File: src/rtl/lh_pulse_capture.sv
// lh_pulse_capture: multi-channel envelope pulse timer. Each channel keeps a one-deep
// record slot. A fixed-priority valid/ready register drains the slots.
module lh_pulse_capture #(
  parameter int WIDTH     = 16,
  parameter int CHANNELS  = 4,
  parameter int CH_BITS   = 2,
  parameter int MIN_WIDTH = 4
) (
  input  logic                clk,
  input  logic                reset,
  input  logic [CHANNELS-1:0] envelope,
  output logic                out_valid,
  input  logic                out_ready,
  output logic [CH_BITS-1:0]  out_channel,
  output logic [WIDTH-1:0]    out_start,
  output logic [WIDTH-1:0]    out_width,
  output logic                out_sat,
  output logic [CHANNELS-1:0] overrun
);
  localparam logic ST_IDLE = 1'b0;
  localparam logic ST_HIGH = 1'b1;
  localparam logic [WIDTH-1:0] CNT_MAX = {WIDTH{1'b1}};
  localparam logic [WIDTH-1:0] CNT_ONE = WIDTH'(1);
  localparam logic [WIDTH-1:0] MIN_W   = WIDTH'(MIN_WIDTH);
  localparam logic FILTER_ON = (MIN_WIDTH > 1);

  logic [WIDTH-1:0]    r_timebase;
  logic [CHANNELS-1:0] r_sync1, r_s, r_prev, r_armed, r_state, r_pend;
  logic [1:0]          r_settle;
  logic [WIDTH-1:0]    r_cnt        [CHANNELS];
  logic [WIDTH-1:0]    r_start      [CHANNELS];
  logic [CHANNELS-1:0] r_sat;
  logic [WIDTH-1:0]    r_slot_start [CHANNELS];
  logic [WIDTH-1:0]    r_slot_width [CHANNELS];
  logic [CHANNELS-1:0] r_slot_sat;

  logic [CHANNELS-1:0] w_rise, w_fall, w_rec, w_lowest, w_grant;
  logic                w_load, w_any, w_mux_sat;
  logic [CH_BITS-1:0]  w_sel;
  logic [WIDTH-1:0]    w_mux_start, w_mux_width;

  // Edge detection, record qualification and lowest-index-pending selection.
  always_comb begin
    w_rise      = r_s & ~r_prev;
    w_fall      = ~r_s & r_prev;
    w_load      = !out_valid || out_ready;
    w_any       = |r_pend;
    w_lowest    = r_pend & (~r_pend + CHANNELS'(1));
    w_grant     = w_load ? w_lowest : '0;
    w_rec       = '0;
    w_sel       = '0;
    w_mux_start = '0;
    w_mux_width = '0;
    w_mux_sat   = 1'b0;
    for (int i = 0; i < CHANNELS; i++) begin
      w_rec[i]    = (r_state[i] == ST_HIGH) && w_fall[i] &&
                    (!FILTER_ON || (r_cnt[i] >= MIN_W));
      w_sel       = w_sel | (w_lowest[i] ? CH_BITS'(i) : '0);
      w_mux_start = w_mux_start | (w_lowest[i] ? r_slot_start[i] : '0);
      w_mux_width = w_mux_width | (w_lowest[i] ? r_slot_width[i] : '0);
      w_mux_sat   = w_mux_sat | (w_lowest[i] & r_slot_sat[i]);
    end
  end

  // Timebase, synchronisers, per-channel measurement FSM and record slots.
  // r_settle masks the two cycles where r_s still shows reset values, so a pulse
  // already high at reset cannot arm the channel.
  always_ff @(posedge clk) begin
    if (reset) begin
      r_timebase <= '0;
      r_sync1    <= '0;
      r_s        <= '0;
      r_prev     <= '0;
      r_settle   <= 2'b00;
      r_armed    <= '0;
      r_state    <= '0;
      r_sat      <= '0;
      r_pend     <= '0;
      r_slot_sat <= '0;
      overrun    <= '0;
      for (int i = 0; i < CHANNELS; i++) begin
        r_cnt[i]        <= '0;
        r_start[i]      <= '0;
        r_slot_start[i] <= '0;
        r_slot_width[i] <= '0;
      end
    end else begin
      r_timebase <= r_timebase + CNT_ONE;
      r_sync1    <= envelope;
      r_s        <= r_sync1;
      r_prev     <= r_s;
      r_settle   <= {r_settle[0], 1'b1};
      for (int i = 0; i < CHANNELS; i++) begin
        if (r_settle[1] && !r_s[i]) begin
          r_armed[i] <= 1'b1;
        end
        case (r_state[i])
          ST_IDLE: begin
            if (w_rise[i] && r_armed[i]) begin
              r_state[i] <= ST_HIGH;
              r_start[i] <= r_timebase;
              r_cnt[i]   <= CNT_ONE;
              r_sat[i]   <= 1'b0;
            end
          end
          ST_HIGH: begin
            if (w_fall[i]) begin
              r_state[i] <= ST_IDLE;
            end else if (r_s[i]) begin
              if (r_cnt[i] == CNT_MAX) begin
                r_sat[i] <= 1'b1;
              end else begin
                r_cnt[i] <= r_cnt[i] + CNT_ONE;
              end
            end
          end
          default: r_state[i] <= ST_IDLE;
        endcase
        if (w_rec[i]) begin
          if (!r_pend[i] || w_grant[i]) begin
            r_pend[i]       <= 1'b1;
            r_slot_start[i] <= r_start[i];
            r_slot_width[i] <= r_cnt[i];
            r_slot_sat[i]   <= r_sat[i];
          end else begin
            overrun[i] <= 1'b1;
          end
        end else if (w_grant[i]) begin
          r_pend[i] <= 1'b0;
        end
      end
    end
  end

  // Output register: reloads whenever empty or being accepted.
  always_ff @(posedge clk) begin
    if (reset) begin
      out_valid   <= 1'b0;
      out_channel <= '0;
      out_start   <= '0;
      out_width   <= '0;
      out_sat     <= 1'b0;
    end else if (w_load) begin
      out_valid <= w_any;
      if (w_any) begin
        out_channel <= w_sel;
        out_start   <= w_mux_start;
        out_width   <= w_mux_width;
        out_sat     <= w_mux_sat;
      end
    end
  end
endmodule
File: config.mk
export PLATFORM = asap7
export DESIGN_NAME = lh_pulse_capture
export DESIGN_NICKNAME = d
export VERILOG_FILES = /design/src/rtl/lh_pulse_capture.sv
export SDC_FILE = /design/constraint.sdc
export NUM_CORES = 1
export LEC_CHECK = 0
export ABC_AREA = 1
export ABC_CLOCK_PERIOD_IN_PS = 229
export BUFFER_PORTS_ARGS = -buffer_cell BUFx3_ASAP7_75t_R
export CAP_MARGIN = 5
export CORE_ASPECT_RATIO = 0.9
export CORE_MARGIN = 0.75
export CORE_UTILIZATION = 30
export CORNER = BC
export DETAILED_ROUTE_END_ITERATION = 7
export GPL_ROUTABILITY_DRIVEN = 0
export PLACE_DENSITY = 0.5
export SYNTH_ARGS = -nofsm -noshare
export SYNTH_HDL_FRONTEND = slang
export SYNTH_SLANG_ARGS = --single-unit
export TNS_END_PERCENT = 1
File: constraint.sdc
# times in ps, capacitances in fF
create_clock -name clk -period 229 [get_ports clk]
set_input_delay 22.9 -clock clk [delete_from_list [all_inputs] [get_ports clk]]
set_output_delay 22.9 -clock clk [all_outputs]
set_load 2 [all_outputs]
==> flow_summary_export.csv <==
group,metric,value,unit
run_status,status,"complete, no violations",
floorplan,start_util,0.303,
global_route,grt_pass1_vias,12100,
global_route,grt_max_degree,36,
floorplan,core,738,µm²
logic_synthesis,yosysUniqueCellTypes,36,
logic_synthesis,seq_area_frac_synth,0.450,
clocking,htreeDepth,1,
placed_design,placed_area,235,µm²
floorplan,ios,47,
clocking,max-clock-path-buffers,3,
critical_path,path_delay_family,"simple AND/OR/NAND/NOR gates",
routing,dr_wl_m4,246,µm
timing,slew_headroom,0.735,
placed_design,pre_cts_slack,17.3,ps
logic_synthesis,postSynthAreaPerCell,0.139,µm²
logic_synthesis,syn_nets,1621,
critical_path,crit_required,287,ps
placed_design,hpwl,3300,µm
routing,ant_nets,0,
routing,vias,13500,
clocking,tritoncts,"done",
flow_run,maxCapViolCount,0,
clocking,cts-resized-gates,0,
floorplan,rows,95,
routing,wl_per_cell,2.38,µm
logic_synthesis,syn_area,224,µm²
timing,fin_crit,217,ps
logic_synthesis,synth_cells,1614,
critical_path,critical_path.cell_chain,"NOR2x2 > NAND2x2 > NOR2x1 > NAND3x2 > NOR2x1 > AOI21x1 > BUFx6f > NAND2x1 > OAI21x1",
timing,finalHoldViolations,0,
cells_and_area,n_antenna_cell,0,
timing,slew_violations,0,
critical_path,startpoint_type,"register",
power,ir_drop,7660,µV
critical_path,cp-end-kind,"register",
routing,wirelength_m2,2410,µm
timing,rsz0062_at_grt,"false",
logic_synthesis,synth-main-ff-cell,"DFFHQNx1",
cells_and_area,final_cell_area,245,µm²
timing,fin_tns_setup,0,ps
logic_synthesis,synth-seq-cells,346,
logic_synthesis,synth.area.top_cells,"DFFHQNx1 45%, OAI22x1 7.5%, NAND2x1 6.4%",
floorplan,die_area,831,µm²
timing,finalWorstSetupSlack,12.3,ps
floorplan,die_h,27.4,µm
logic_synthesis,synth_warnings,1,
cells_and_area,multi_input_area,101,µm²
power,design_power_total,4.30,mW
critical_path,worst-path-buf-inv,1,
cells_and_area,drive_gt1_frac,0.218,
logic_synthesis,synth_most_common_cell,"DFFHQNx1",
routing,post-route-drc-count,0,
timing,worst_pin_slew,84.8,ps
cells_and_area,nNetsFinal,1693,
timing,post-route-period-util,0.946,
hold_path,hp-class,"in2reg",
critical_path,critPathKind,"reg2reg",
power,power_leakage,150,nW
critical_path,worst_ep_arrival_time,274,ps
global_route,grt_overflow_total,0,
floorplan,fp.dieW,30.3,µm
clocking,clkLatencyLatePin,72,ps
cells_and_area,fillers,3301,
cells_and_area,areaGrowthSynthToFinish,9.35,%
global_route,grt_use_total,0.0657,
clocking,cts_made_buffers,20,
routing,drt-initial-drc-count,227,
logic_synthesis,post-synth-top-area-cell,"DFFHQNx1",
critical_path,cpPeakStageDelay,45,ps
timing,fmaxAchievable,4610,MHz
critical_path,cp_slowest_cell,"DFFHQNx1",
clocking,cts-root-buf,"BUFx8",
routing,first_pass_iters,3,
cells_and_area,seq_area,101,µm²
logic_synthesis,netlist_top_cells_count,"346 x DFFHQNx1, 295 x INVx1, 164 x NAND2x1, 115 x OAI22x1, 92 x OA21x2",
routing,via_per_inst,6.98,
logic_synthesis,synth_top_area_share,0.450,
timing,finClkSkew,9.92,ps
clocking,path_clk_slew,15,ps
logic_synthesis,async_flop_share,0,
routing,routed_wl,4620,µm
timing,report.final.setup_viol,0,
placed_design,io_buffer_count,46,
global_route,grt_pass1_wl,7010,µm
critical_path,critPathMaxFanout,12,
routing,dr_wl_m3,1890,µm
clocking,cts_sinks,346,
critical_path,path_common_cell,"NOR2x1",
power,power.density,17600,nW/µm²
## layout by cell type, fill, tap and decap left out, drive strengths merged, types with 19 or more instances in the layout
master / instances
INV: 305
AND2: 31
OAI22: 115
AND3: 22
AOI21: 22
OR4: 34
OA21: 92
NOR2: 85
AO21: 25
AO22: 49
DFFHQN: 346
NAND2: 170
AOI22: 34
OAI21: 73
BUF: 180
AND4: 19
XOR2: 30
AOI221: 33
## worst paths after layout
path	startpoint	slack, ps	endpoint	cells past startpoint
worst max-delay path	r_cnt[1][0]$_SDFFCE_PN0P_	12	r_cnt[1][1]$_SDFFCE_PN0P_	9
worst min-delay path	reset	7	r_s[3]$_SDFF_PP0_	4
worst max register to register	r_cnt[1][0]$_SDFFCE_PN0P_	12	r_cnt[1][1]$_SDFFCE_PN0P_	9
worst min register to register	r_start[1][2]$_SDFFCE_PN0P_	25	r_slot_start[1][2]$_SDFFCE_PN0P_	1
## sequential cells by signal, summed over array words and instances (netlist names)
| name | flops |
|---|---|
| out_channel | 2 |
| r_state | 4 |
| overrun | 4 |
| out_width | 16 |
| r_prev | 4 |
| r_pend | 4 |
| r_slot_sat | 4 |
| out_sat | 1 |
| out_valid | 1 |
| r_cnt | 64 |
| r_start | 64 |
| r_slot_start | 64 |
| r_sync1 | 4 |
| out_start | 16 |
| r_s | 4 |
| r_settle | 2 |
| r_timebase | 16 |
| r_sat | 4 |
| r_armed | 4 |
| r_slot_width | 64 |
## tightest hold or removal path, delay by kind of cell
| family | cells | cell delay, ps |
|---|---|---|
| buf+inv | 3 | 54 |
| simple gates | 1 | 10 |
## cells by family after synthesis
kind of cell,after synthesis,share of synthesized area
buf+inv,399,0.0966
simple gates,389,0.170
compound gates,446,0.258
flops,346,0.450
xor+xnor,34,0.0243
## cell type report
cell class | count | area share
clock buffer | 31 | 0.0345
clock inverter | 5 | 0.00179
inverter | 300 | 0.0541
multi-input combinational | 869 | 0.414
sequential | 346 | 0.412
tap | 238 | 0.0283
timing repair buffer | 149 | 0.0551
## report_power, final
part	internal [mW]	switching (mW)	total (mW)
Clock	1.05	0.848	1.90
Combinational	0.0338	0.0827	0.117
Sequential	2.28	0.00790	2.29
## per-layer routing
| metal | part of all wire | track usage | vias up |
|---|---|---|---|
| M1 | - | - | 5464 |
| M2 | 0.52 | 0.193 | 7563 |
| M3 | 0.41 | 0.110 | 425 |
| M4 | 0.053 | 0.0111 | 70 |
| M5 | 0.015 | 0.00913 | 0 |
| M6 | 0 | 0 | 0 |
| M7 | 0 | 0 | - |
## per-stage QoR
stage          std cells   util  hold WS (ps)
6_report            1938  0.332          6.91
5_1_grt             1938  0.332          5.27
4_1_cts             1938  0.332          3.25
3_5_place_dp        1882  0.318          33.2
3_3_place_gp        1882  0.318          33.1
2_1_floorplan       1614      -          25.1
## repair_timing
item	4_1_cts	5_1_grt
hold buffers	20	0
hold endpoints to repair	12	0
setup buffers	0	0
No activity file was read; power rests on OpenSTA's default activity.
